$ cat src/rtl/lfsr_seq_ctrl.sv
// Sequencing controller for the 8-bit LFSR datapath: seeding, run/pause/single-step,
// step-rate prescaler and all-zero lockup recovery. All outputs are registered.
module lfsr_seq_ctrl #(
    parameter int WIDTH = 8,
    parameter int DIV_W = 16,
    parameter int CNT_W = 16
) (
    input  logic             clk,
    input  logic             rst_n,
    input  logic             ena,
    input  logic             start_i,
    input  logic             stop_i,
    input  logic             single_i,
    input  logic             load_i,
    input  logic [WIDTH-1:0] seed_i,
    input  logic [DIV_W-1:0] div_i,
    input  logic [WIDTH-1:0] lfsr_q,
    output logic             lfsr_load,
    output logic [WIDTH-1:0] lfsr_seed,
    output logic             lfsr_step,
    output logic [1:0]       state_o,
    output logic             lockup,
    output logic [CNT_W-1:0] step_cnt
);

    typedef enum logic [1:0] {
        IDLE    = 2'd0,
        RUN     = 2'd1,
        PAUSE   = 2'd2,
        RECOVER = 2'd3
    } state_t;

    localparam logic [WIDTH-1:0] SEED_ONE = {{(WIDTH-1){1'b0}}, 1'b1};

    state_t             state, state_n;
    state_t             prev_state, prev_state_n;
    logic [DIV_W-1:0]   div_reg, div_reg_n;
    logic [DIV_W-1:0]   presc, presc_n;
    logic               single_q;
    logic               load_d;
    logic               load_n, step_n, lockup_n;
    logic [WIDTH-1:0]   seed_n;
    logic [CNT_W-1:0]   cnt_n;
    logic               single_rise;
    logic               lock_det;

    assign single_rise = single_i & ~single_q;

    // lfsr_q only reflects a load one cycle after the strobe, so both the strobe
    // cycle and the one after it are excluded from the all-zero check.
    assign lock_det = ((state == RUN) || (state == PAUSE)) && (lfsr_q == '0)
                      && !lfsr_load && !load_d && !load_i;

    always_comb begin
        state_n      = state;
        prev_state_n = prev_state;
        div_reg_n    = div_reg;
        presc_n      = presc;
        load_n       = 1'b0;
        step_n       = 1'b0;
        seed_n       = lfsr_seed;
        lockup_n     = lockup;
        cnt_n        = step_cnt;

        if (state == RECOVER) begin
            state_n = prev_state;
        end else if (load_i) begin
            seed_n   = (seed_i == '0) ? SEED_ONE : seed_i;
            load_n   = 1'b1;
            cnt_n    = '0;
            lockup_n = 1'b0;
            presc_n  = div_reg;
        end else if (lock_det) begin
            prev_state_n = state;
            state_n      = RECOVER;
            lockup_n     = 1'b1;
            load_n       = 1'b1;
        end else begin
            unique case (state)
                IDLE: begin
                    if (stop_i) begin
                        state_n = IDLE;
                    end else if (single_rise) begin
                        step_n = 1'b1;
                    end else if (start_i) begin
                        state_n   = RUN;
                        div_reg_n = div_i;
                        presc_n   = div_i;
                    end
                end
                RUN: begin
                    if (stop_i) begin
                        state_n = PAUSE;
                    end else if (presc == '0) begin
                        step_n  = 1'b1;
                        presc_n = div_reg;
                    end else begin
                        presc_n = presc - DIV_W'(1);
                    end
                end
                PAUSE: begin
                    if (stop_i) begin
                        state_n = PAUSE;
                    end else if (single_rise) begin
                        step_n = 1'b1;
                    end else if (start_i) begin
                        state_n = RUN;
                    end
                end
                default: state_n = state;
            endcase
        end

        if (step_n) begin
            cnt_n = step_cnt + CNT_W'(1);
        end
    end

    always_ff @(posedge clk) begin
        if (!rst_n) begin
            state      <= IDLE;
            prev_state <= IDLE;
            div_reg    <= '0;
            presc      <= '0;
            single_q   <= 1'b0;
            load_d     <= 1'b0;
            lfsr_load  <= 1'b0;
            lfsr_step  <= 1'b0;
            lfsr_seed  <= SEED_ONE;
            lockup     <= 1'b0;
            step_cnt   <= '0;
        end else if (ena) begin
            state      <= state_n;
            prev_state <= prev_state_n;
            div_reg    <= div_reg_n;
            presc      <= presc_n;
            single_q   <= single_i;
            load_d     <= lfsr_load;
            lfsr_load  <= load_n;
            lfsr_step  <= step_n;
            lfsr_seed  <= seed_n;
            lockup     <= lockup_n;
            step_cnt   <= cnt_n;
        end else begin
            lfsr_load <= 1'b0;
            lfsr_step <= 1'b0;
        end
    end

    assign state_o = state;

endmodule

$ cat config.mk
export PLATFORM = ihp-sg13g2
export DESIGN_NAME = lfsr_seq_ctrl
export DESIGN_NICKNAME = d
export VERILOG_FILES = /design/src/rtl/lfsr_seq_ctrl.sv
export SDC_FILE = /design/constraint.sdc
export NUM_CORES = 1
export LEC_CHECK = 0
export BUFFER_PORTS_ARGS = -buffer_cell sg13g2_buf_1
export CORE_MARGIN = 20
export CORE_UTILIZATION = 60
export DETAILED_ROUTE_END_ITERATION = 8
export MAX_ROUTING_LAYER = Metal4
export PLACE_DENSITY = 0.95
export SYNTH_ARGS = -nofsm -noshare
export SYNTH_HDL_FRONTEND = slang
export SYNTH_SLANG_ARGS = --single-unit
$ cat constraint.sdc
create_clock -name clk -period 3.28 [get_ports clk]
set_input_delay 0.328 -clock clk [delete_from_list [all_inputs] [get_ports clk]]
set_output_delay 0.328 -clock clk [all_outputs]
set_load 0.02 [all_outputs]
# After elaboration in Yosys (flattened, before gate mapping)
# Index checks and enable logic that the tools add are counted.
# word_totals
register_bits	65
inputBits	39
output_inout_bits	29
wordCells	92
# classes
add_sub_neg	2
eq_ne	11
muxes	33
bitwise	9
reduce_logical	26
# op_table
operator	n
$mux 16	10
$pmux 16 s2	1
$add 16x1->16 const B	1
$logic_not 16->1	1
$logic_not 8->1	2
$mux 2	8
$reduce_and 8->1	2
$sub 16x1->16 const B	1
$ne 3x3->1 const B	4
$mux 1	11
$reduce_and 3->1	3
$mux 8	1
$not 1->1	8
$reduce_and 4->1	2
$pmux 2 s3	1
$reduce_bool 5->1	1
$eq 2x2->1 const B	2
$logic_and 1x1->1	4
$ne 2x2->1 const B	2
$ne 4x3->1 const B	1
$reduce_bool 2->1	2
$logic_not 1->1	3
$reduce_bool 3->1	1
$reduce_or 3->1	1
8 further kinds	8

# Depth between registers and ports, before layout
# Gate-level depths: netlist of the first run.
# depth
depth_word	11
mapped_depth	10
depth_no_buf	6

# Least setup slack after synthesis of the first run
# OpenSTA, ideal clock, no wires.
# synth_path
kind	register to register
start	register presc[0]
end	register step_cnt[2]
setup_time_ns	0.126
arrival_ns	1.380
t_required_ns	3.154
path_slack_ns	1.774
stages_incl_launch_ff	11
path_buffers	4
path_cell_list	dfrbpq_1 -> buf_16 -> nor4_2 -> nand4_1 -> buf_4 -> o21ai_1 -> buf_8 -> and3_1 -> buf_8 -> nand4_1 -> a21oi_1
# synth_between
elab_chain_cells	9
elab_cells_between_ends	11
classes_between	eq/ne: 1; mux: 7; reduce/logical: 3
# synth_rtl
element	line_no	rtl
from (decl)	38	logic [DIV_W-1:0] presc, presc_n;
from (signal assigned)	136	presc <= presc_n;
$logic_not 16->1 *	94	end else if (presc == '0) begin
$mux 1 *	94	
$mux 1 *	92	if (stop_i) begin
$pmux 1 s2 *	79	unique case (state)
$mux 1 *	73	end else if (lock_det) begin
$mux 1 *	67	end else if (load_i) begin
$mux 1 *	65	if (state == RECOVER) begin
$ne 2x2->1 (no source line) / $reduce_bool 2->1 (equally long branches)	n/a	
$reduce_and 3->1 (no source line)	n/a	
to (signal assigned)	143	step_cnt <= cnt_n;
to (decl)	23	output logic [CNT_W-1:0] step_cnt
# Mark *: on every way between the ends. The rest lies on a longest branch, timed or not.
# A chain may end at the register's enable or synchronous reset.

# Worst setup path after layout of the first run
# layout_path
start	register presc[0]
end	register step_cnt[7]
# Same word-level chain as after synthesis.

==> metrics.txt, run 1 <==
Die Span X=151.4 um; post-route ant nets=0; Crit Path Max Fanout=8; routability cong.=0.6651; Total GRT Usage=12.78%; CTS tree=built; startpoint types=flip-flop; gate count after technology mapping=505; IO Port Bufs=67; Hold Crit Class=in2reg; max-fanout violation count=1; final setup skew=0.005701 ns; worst reg2reg path depth=8; critical-path cell list=nor4_2 > nand4_1 > o21ai_1 > buf_1 > buf_1 > nand3_1 > or4_1 > a21oi_1; Max IR drop VDD=2.938 mV; Congestion Overflow GR=0; final wirelength=15540 um; Area contributors post-synth=dfrbpq_1, o21ai_1, a21oi_1; CTS buffer count=17; Setup CP Type=reg2reg; CP Capture Type=flip-flop; Max Cap Violations=0; DP Area=8194 sq um; status=complete, but fails checks; DIE AREA=22910 sq um; R2R setup slack=1.31 ns; routed vias=4132; global-route wire length before repair=24570 um; WP data required=3.48 ns; P_sw=363.8 uW; Post-route DRC=0; WL/cell=23.44 um; part of the power in registers=58.4%; uppermost routed layer=Metal4; failing checks=fanout limit; Synth area leader=dfrbpq_1; Final HPWL DP=12460 um; RSZ-0062 raised after global routing=no; P_int=1536 uW; hold buffer count at cts=0; endpoints failing hold=0; footprint of the multi-input gates=3689 sq um; root buf cell=buf_4; H-tree depth=4; max_slew headroom=82.82%; Mapped Avg Cell Area=14.73 sq um; Metal3 Routed Length=6590 um; CP arrival=2.17 ns; Max stage delay on crit path=0.29 ns; initial antenna violation count=0; antenna diode count=0; Slew @ Worst Pin=0.4307 ns; Worst Setup SP=presc[0]; starting density of the core=63.39%; Finished Cell Area=8667 sq um; Setup crit end=step_cnt[7]; Post-CTS Resized=0; nets=689; Mapped Area=7439 sq um; postcts setup bufs=0; WL Metal4=992 um; reg2reg end=step_cnt[7]; initial DRC count=342; Via density=6.232; cell row count=28; synthesis-to-finish area growth=16.51%; die height=151.4 um; total power density per cell area=219.2 nW/um^2; CTS Sinks=65; largest net degree at the start of global routing=17; Primary FF master, synth=dfrbpq_1; register area=3184 sq um; IO Count=68; core area=11740 sq um; worst skew pair latency=0.34 ns; final core utilization=73.86%; Max Clk Rate=508.5 MHz; Clk pwr share=32.6%; clk buf depth=2; Final Max Tran Viols=0; Final Setup Violations=0; #FFs+latches synth=65; YS warnings=1; CP most frequent cell=buf_1; setup_tns=0 ns; Final min period=1.967 ns; Yosys cell types=34; Power Total=1900 uW; r2r startpoint=presc[0]; Pre-Repair DR Iteration Count=5; share of cells above drive strength 1=3.167%; CTS clk-pin slew, worst paths=0.03 ns; Sw Ratio=19.15%; share of the synthesized area in the top cell type=42.81%; # Taps=0; number of global-route vias before repair=3911; Crit-path slowest cell=nor4_2; sequential share of the synthesized area=42.81%; Metal2 Wirelength=7959 um; final-layout fill cell count=559; Leak=0.2321 uW; Logic pwr share=9.0%; period utilization=59.95%
==> area by class of cell <==
class / count / share of cell area [%]
clock inverters: 15 / 0.9420
inverters: 16 / 1.005
multi-input cells: 380 / 42.56
flip-flops and latches: 65 / 36.74
repair buffers: 105 / 8.792
tie cells: 65 / 5.443
clock buffers: 17 / 4.522
==> kinds of logic (layout without fill, tap and decap cells) <==
| logic type | count (synthesis) | after routing | share of synthesized area [%] |
|---|---|---|---|
| AO/OA/AOI/OAI | 138 | 138 | 17.78 |
| XOR/XNOR | 5 | 5 | 0.9756 |
| buffers and inverters | 59 | 153 | 7.512 |
| flip-flops | 65 | 65 | 42.81 |
| multiplexers | 14 | 14 | 3.415 |
| other | 1 | 65 | 0.09756 |
| AND/OR/NAND/NOR | 223 | 223 | 27.42 |
==> critical path: cells and delay by family (launching register included) <==
kind	cells	cell delay, ns
DFF	1	0.24
and+or+nand+nor	4	0.86
buffers and inverters	2	0.36
AOI/OAI and AO/OA	2	0.37
==> power groups by stage <==
stage / logic, uW / registers, uW / clock network (uW)
floorplan: 128 / 1120 / 0
CTS: 166 / 1110 / 630
global placement: 160 / 1120 / 0
finish: 171 / 1110 / 619
detailed placement: 165 / 1120 / 0
global route: 187 / 1110 / 666
==> per-stage QoR <==
stage / std cells / setup slack [ns] / hold WS, ns
final: 663 / 1.313 / 0.1774
after global routing: 663 / 1.110 / 0.1521
after CTS: 663 / 1.333 / 0.1575
after detailed placement: 631 / 1.343 / 0.2930
after global placement: 631 / 1.460 / 0.2870
after floorplan: 569 / 1.774 / 0.2755
==> Yosys cell counts (3+ instances only) <==
cell type  number
a22oi_1         4
inv_1          16
nor2_1         25
mux2_1         14
or2_1           5
a21o_1          7
nor4_1         10
nor2b_1         7
buf_1          30
and2_1         13
a221oi_1        7
xor2_1          3
nand2_1        70
and4_1          4
nand4_1        13
buf_2           6
nand2b_1        9
or4_1           6
buf_8           4
o21ai_1        61
and3_1          6
dfrbpq_1       65
nor3_1         21
a21oi_1        59
nand3b_1        8
nand3_1        20
==> metal layers <==
layer | vias to the layer above | GRT usage, %
Metal4 | 0 | 0.1382
Metal1 | 2072 | -
Metal2 | 1848 | 24.40
Metal3 | 212 | 13.55
Metal5 | - | -
==> cell usage in the layout (no fill, tap or decap) <==
cell and count:
and2_1 13, nand3_1 20, nand2b_1 9, buf_8 16, o21ai_1 61, nor4_2 2, mux2_1 14, or3_1 2
nand3b_1 8, nor2b_1 7, tiehi 65, buf_4 1, dfrbpq_1 65, xnor2_1 2, a22oi_1 4, and4_1 4
a21oi_1 59, xor2_1 3, a221oi_1 7, or4_1 6, nor2_2 1, and3_1 6, nor4_1 10, nand4_1 13
a21o_1 7, nor3_1 21, inv_1 31, and4_2 1, nand2_1 70, or2_1 5, nor2_1 25, buf_1 105
==> worst min-delay path by stage <==
| stage | from | endpoint | slack (ns) | cells past startpoint |
|---|---|---|---|---|
| 4_1_cts | div_i[14] | div_reg[14] | 0.16 | 3 |
| 2_1_floorplan | single_q | single_q | 0.28 | 2 |
| 6_report | single_i | single_q | 0.18 | 3 |
| 3_5_place_dp | single_q | single_q | 0.29 | 2 |
| 3_3_place_gp | single_q | single_q | 0.29 | 2 |
| 5_1_grt | div_i[12] | div_reg[12] | 0.15 | 3 |
Power figures use the tool's default switching activity.
==> inputs of run 2 (changes only) <==
--- a/config.mk
+++ b/config.mk
@@ -7,10 +7,10 @@
 export LEC_CHECK = 0
 export BUFFER_PORTS_ARGS = -buffer_cell sg13g2_buf_1
 export CORE_MARGIN = 20
-export CORE_UTILIZATION = 60
+export CORE_UTILIZATION = 58
 export DETAILED_ROUTE_END_ITERATION = 8
 export MAX_ROUTING_LAYER = Metal4
-export PLACE_DENSITY = 0.95
+export PLACE_DENSITY = 0.93
 export SYNTH_ARGS = -nofsm -noshare
 export SYNTH_HDL_FRONTEND = slang
 export SYNTH_SLANG_ARGS = --single-unit
==> constraint.sdc (replaced) <==
create_clock -name clk -period 2 [get_ports clk]
set_input_delay 0.2 -clock clk [delete_from_list [all_inputs] [get_ports clk]]
set_output_delay 0.2 -clock clk [all_outputs]
set_load 0.02 [all_outputs]
==> run 2 against run 1 <==
  * Maximum frequency grew 12%
  * Sequential share of layout area is 0.20 points lower
  * Hold slack worse by 0.13 ns
  * First-iteration DRC count increased by 6.4%
  * The run still ends with fanout limit unresolved
  * Sequential power is 64% higher
  * Clock power rose by 63%
  * Wire length increased by 1.1%
  * Sequential cell count stayed put
  * Critical path type unchanged
==> metrics.txt, run 2 (synthesized netlist as in run 1, its figures left out) <==
Setup CP Type=reg2reg; IO Count=68 (unchanged); Post-route DRC=0 (unchanged); share of cells above drive strength 1=3.438% (+0.27 points); largest net degree at the start of global routing=17 (unchanged); H-tree depth=4 (unchanged); synthesis-to-finish area growth=17.15%; postcts setup bufs=0 (unchanged); Final Setup Violations=0 (unchanged); clk buf depth=2 (unchanged); CTS buffer count=17 (unchanged); commonest non-fill, non-tap cell in the layout=buf_1; setup_tns=0 ns (unchanged); cell row count=29 (+3.6%); DIE AREA=23490 sq um (+2.5%); final setup margin=0.2395 ns (-1.074 ns); CTS Sinks=65 (unchanged); WP data required=2.20 ns (-1.28 ns); Pre-Repair DR Iteration Count=5 (unchanged); antenna diode count=0 (unchanged); endpoints failing hold=0 (unchanged); routability cong.=0.6227 (-6.4%); CTS tree=built; Total GRT Usage=12.51% (-0.27 points); Power Total=3114 uW (+64%); failing checks=fanout limit; WL/cell=23.49 um (+0.22%); IO Port Bufs=67 (unchanged); die height=153.3 um (+1.3%); status=complete, but fails checks; Post-CTS Resized=0 (unchanged); final wirelength=15720 um (+1.1%); most frequent cells in the layout=buf_1, nand2_1, dfrbpq_1, tiehi, o21ai_1; Via density=6.149 (-1.3%); number of global-route vias before repair=3951 (+1.0%); routed vias=4114 (-0.44%); period utilization=88.03% (+28 points); hold buffer count at cts=0 (unchanged); post-route ant nets=0 (unchanged); Hold WS=0.05193 ns (-0.1255 ns); max-fanout violation count=1 (unchanged); Hold Crit Class=in2reg; Leak=0.2638 uW (+14%); pre-CTS setup slack=0.3111 ns (-1.031 ns); starting density of the core=60.16% (-3.2 points); Max Clk Rate=568.0 MHz (+12%); Max Cap Violations=0 (unchanged); Die Span X=153.3 um (+1.3%); CP arrival=1.96 ns (-0.21 ns); final setup skew=0.004985 ns (-0.0007154 ns); RSZ-0062 raised after global routing=no; CP Capture Type=flip-flop; global-route wire length before repair=24830 um (+1.0%); Slew @ Worst Pin=0.3637 ns (-0.06697 ns); initial antenna violation count=0 (unchanged); total power density per cell area=357.4 nW/um^2 (+63%); Congestion Overflow GR=0 (unchanged); # Taps=0 (unchanged); core area=12370 sq um (+5.4%); initial DRC count=364 (+6.4%); max_slew headroom=85.49% (+2.7 points); final-layout fill cell count=624 (+12%); root buf cell=buf_4; worst skew pair latency=0.33 ns (about the same); Crit Path Max Fanout=7 (-1); Final Max Tran Viols=0 (unchanged); startpoint types=flip-flop; nets=695 (+0.87%); Final min period=1.761 ns (-0.2060 ns); CTS clk-pin slew, worst paths=0.03 ns (about the same); Max IR drop VDD=4.229 mV (+44%); Final HPWL DP=12500 um (+0.33%)
run 2: cell types whose count changed in the layout (fill, tap and decap cells not counted), sizes merged:
cell	change
buf	+6
run 2: per-stage QoR:
| step | utilization (%) | std cells | area, sq um |
|---|---|---|---|
| 2_1_floorplan | - | 569 | 7904 |
| 3_3_place_gp | 66.65 | 637 | 8241 |
| 3_5_place_dp | 66.65 | 637 | 8241 |
| 4_1_cts | 70.48 | 669 | 8715 |
| 5_1_grt | 70.48 | 669 | 8715 |
| 6_report | 70.48 | 669 | 8715 |
run 2: final timing paths:
kind         depth (start not counted)  slack (ns)  startpoint           to
max                                  7        0.24    presc[6]  step_cnt[6]
min                                  3        0.05   div_i[14]  div_reg[14]
max reg2reg                          7        0.24    presc[6]  step_cnt[6]
min reg2reg                          2        0.30      lockup       lockup
run 2: worst max-delay path, cell delays in order (launching register included):
cell and delay (ns):
dfrbpq_1 0.22, nor3_1 0.26, nand4_1 0.23, o21ai_1 0.32, buf_2 0.19, nand4_1 0.16
mux2_1 0.16, a21oi_1 0.08
run 2: cell type report:
| type | count | area (sq um) | area share, % |
|---|---|---|---|
| Timing Repair Buffer | 111 | 809.2 | 9.286 |
| Clock buffer | 17 | 391.9 | 4.497 |
| Clock inverter | 15 | 81.65 | 0.9369 |
| Sequential cell | 65 | 3184 | 36.54 |
| Tie cell | 65 | 471.7 | 5.413 |
| Inverter | 16 | 87.09 | 0.9994 |
| Multi-Input combinational cell | 380 | 3689 | 42.33 |
run 2: per-layer routing:
| layer | GRT usage (%) | vias up | part of all wire [%] | routed length (um) |
|---|---|---|---|---|
| Metal5 | - | - | 0 | 0 |
| Metal2 | 23.61 | 1835 | 52 | 8106 |
| Metal3 | 13.14 | 195 | 42 | 6555 |
| Metal1 | - | 2084 | - | - |
| Metal4 | 0.5825 | 0 | 6.7 | 1055 |
run 2: power by group:
| group | internal (uW) | switching (uW) | total, uW |
|---|---|---|---|
| registers | 1800 | 21.3 | 1820 |
| logic | 96.7 | 187 | 284 |
| clock network | 625 | 385 | 1010 |
==> inputs of run 3 (changes only) <==
==> constraint.sdc (replaced) <==
create_clock -name clk -period 2 [get_ports clk]
set_input_delay 0.6 -clock clk [delete_from_list [all_inputs] [get_ports clk]]
set_output_delay 0.6 -clock clk [all_outputs]
set_load 0.02 [all_outputs]
==> run 3 against run 2 <==
  * The flow still finishes with violations (fanout limit)
  * Global-route usage increased by 0.18 points
  * Total power rose by 0.34%
  * Maximum frequency is 8.2% higher
  * Final cell count increased by 0.30%
  * Sequential power about the same
  * Critical path type unchanged
==> metrics.txt, run 3 (synthesized netlist as in run 1, its figures left out) <==
most frequent cells in the layout=buf_1, nand2_1, dfrbpq_1, tiehi, o21ai_1; Metal3 Routed Length=6626 um (+1.1%); H-tree depth=4 (unchanged); clk buf depth=2 (unchanged); DP Area=8252 sq um (+0.13%); global-route wire length before repair=25000 um (+0.70%); Inst Count DP=639 (+0.31%); Max Clk Rate=614.7 MHz (+8.2%); nets=697 (+0.29%); CP arrival=1.84 ns (-0.12 ns); root buf cell=buf_4; CTS buffer count=17 (unchanged); Post-CTS Resized=0 (unchanged); failing checks=fanout limit; WL Metal4=996 um (-5.6%); initial DRC count=321 (-12%); max-fanout violation count=1 (unchanged); Logic pwr share=9.1% (about the same); Setup CP Type=reg2reg; Final Setup Violations=0 (unchanged); cell row count=29 (unchanged); Sw Ratio=19.33% (+0.26 points); Total GRT Usage=12.69% (+0.18 points); IO Count=68 (unchanged); worst skew pair latency=0.34 ns (about the same); Leak=0.2682 uW (+1.7%); Slew @ Worst Pin=0.3312 ns (-0.03254 ns); final-layout fill cell count=604 (-3.2%); period utilization=81.33% (-6.7 points); total power density per cell area=358.1 nW/um^2 (+0.21%); Max Cap Violations=0 (unchanged); P_int=2521 uW (about the same); synthesis-to-finish area growth=17.29%; Post-route DRC=0 (unchanged); status=complete, but fails checks; Congestion Overflow GR=0 (unchanged); final setup skew=0.004507 ns (-0.0004781 ns); hold buffer count at cts=0 (unchanged); largest net degree at the start of global routing=17 (unchanged); number of global-route vias before repair=4019 (+1.7%); postcts setup bufs=0 (unchanged); commonest non-fill, non-tap cell in the layout=buf_1; CP Capture Type=flip-flop; WL/cell=23.65 um (+0.65%); routability cong.=0.6134 (-1.5%); part of the power in registers=58.2% (-0.3 points); post-route ant nets=0 (unchanged); Max IR drop VDD=8.374 mV (+98%); core area=12370 sq um (unchanged); Final min period=1.627 ns (-0.1338 ns); final wirelength=15870 um (+0.95%); Final HPWL DP=12640 um (+1.1%); CTS tree=built; WP data required=2.21 ns (about the same); setup_tns=0 ns (unchanged); initial antenna violation count=0 (unchanged); max_slew headroom=86.79% (+1.3 points); starting density of the core=60.16% (unchanged); endpoints failing hold=0 (unchanged); P_sw=604.0 uW (+1.7%); Crit Path Max Fanout=8 (+1); startpoint types=flip-flop; Clk pwr share=32.7% (+0.3 points); die height=153.3 um (unchanged); DIE AREA=23490 sq um (unchanged); share of cells above drive strength 1=3.130% (-0.31 points); RSZ-0062 raised after global routing=no; routed vias=4136 (+0.53%); CTS Sinks=65 (unchanged); Hold Crit Class=reg2reg; antenna diode count=0 (unchanged); Pre-Repair DR Iteration Count=4 (-1); # Taps=0 (unchanged); Metal2 Wirelength=8244 um (+1.7%); IO Port Bufs=67 (unchanged); Final Max Tran Viols=0 (unchanged); CTS clk-pin slew, worst paths=0.03 ns (about the same); Die Span X=153.3 um (unchanged); Non-Filler Instances=671 (+0.30%); Via density=6.164 (+0.24%); Finished Cell Area=8725 sq um (+0.12%)
## run 3: metal layers
metal | GRT usage, % | part of all wire [%]
Metal2 | 24.39 | 52
Metal3 | 13.45 | 42
Metal4 | 0 | 6.3
Metal5 | - | 0
## run 3: final cells by class
type | instances | area (sq um) | share of cell area (%)
clock buffers | 17 | 391.9 | 4.492
clock inverters | 15 | 81.65 | 0.9357
repair buffers | 113 | 820.1 | 9.399
multi-input cells | 380 | 3689 | 42.27
tie cells | 65 | 471.7 | 5.407
flip-flops and latches | 65 | 3184 | 36.49
inverters | 16 | 87.09 | 0.9981
## run 3: power groups by stage
stage / clock network [uW] / registers [uW] / logic, uW
3_3_place_gp: 0 / 1840 / 263
2_1_floorplan: 0 / 1840 / 210
4_1_cts: 1040 / 1820 / 276
6_report: 1020 / 1820 / 283
5_1_grt: 1090 / 1820 / 310
3_5_place_dp: 0 / 1840 / 274
## run 3: worst paths after layout
kind	cells past startpoint	from	slack, ns	endpoint
setup reg to reg	7	presc[6]	0.37	step_cnt[7]
hold reg to reg	2	div_reg[13]	0.31	div_reg[13]
setup / recovery	7	presc[6]	0.37	step_cnt[7]
hold / removal	2	div_reg[13]	0.31	div_reg[13]
## run 3: worst max-delay path, cell delays in order (launching register included)
cell and delay, ns:
dfrbpq_1 0.22, nor3_1 0.23, nand4_1 0.23, o21ai_1 0.20, buf_1 0.20, nand3_1 0.15
or4_1 0.19, a21oi_1 0.08
## run 3: through the flow
stage / utilization [%] / total power [uW] / hold slack (ns) / worst slack [ns]
floorplan: - / 2045 / 0.2755 / 0.2872
global placement: 66.74 / 2099 / 0.2858 / 0.1916
detailed placement: 66.74 / 2111 / 0.2993 / 0.1255
CTS: 70.56 / 3131 / 0.3094 / 0.3785
global route: 70.56 / 3226 / 0.3254 / 0.1937
finish: 70.56 / 3125 / 0.3054 / 0.3733
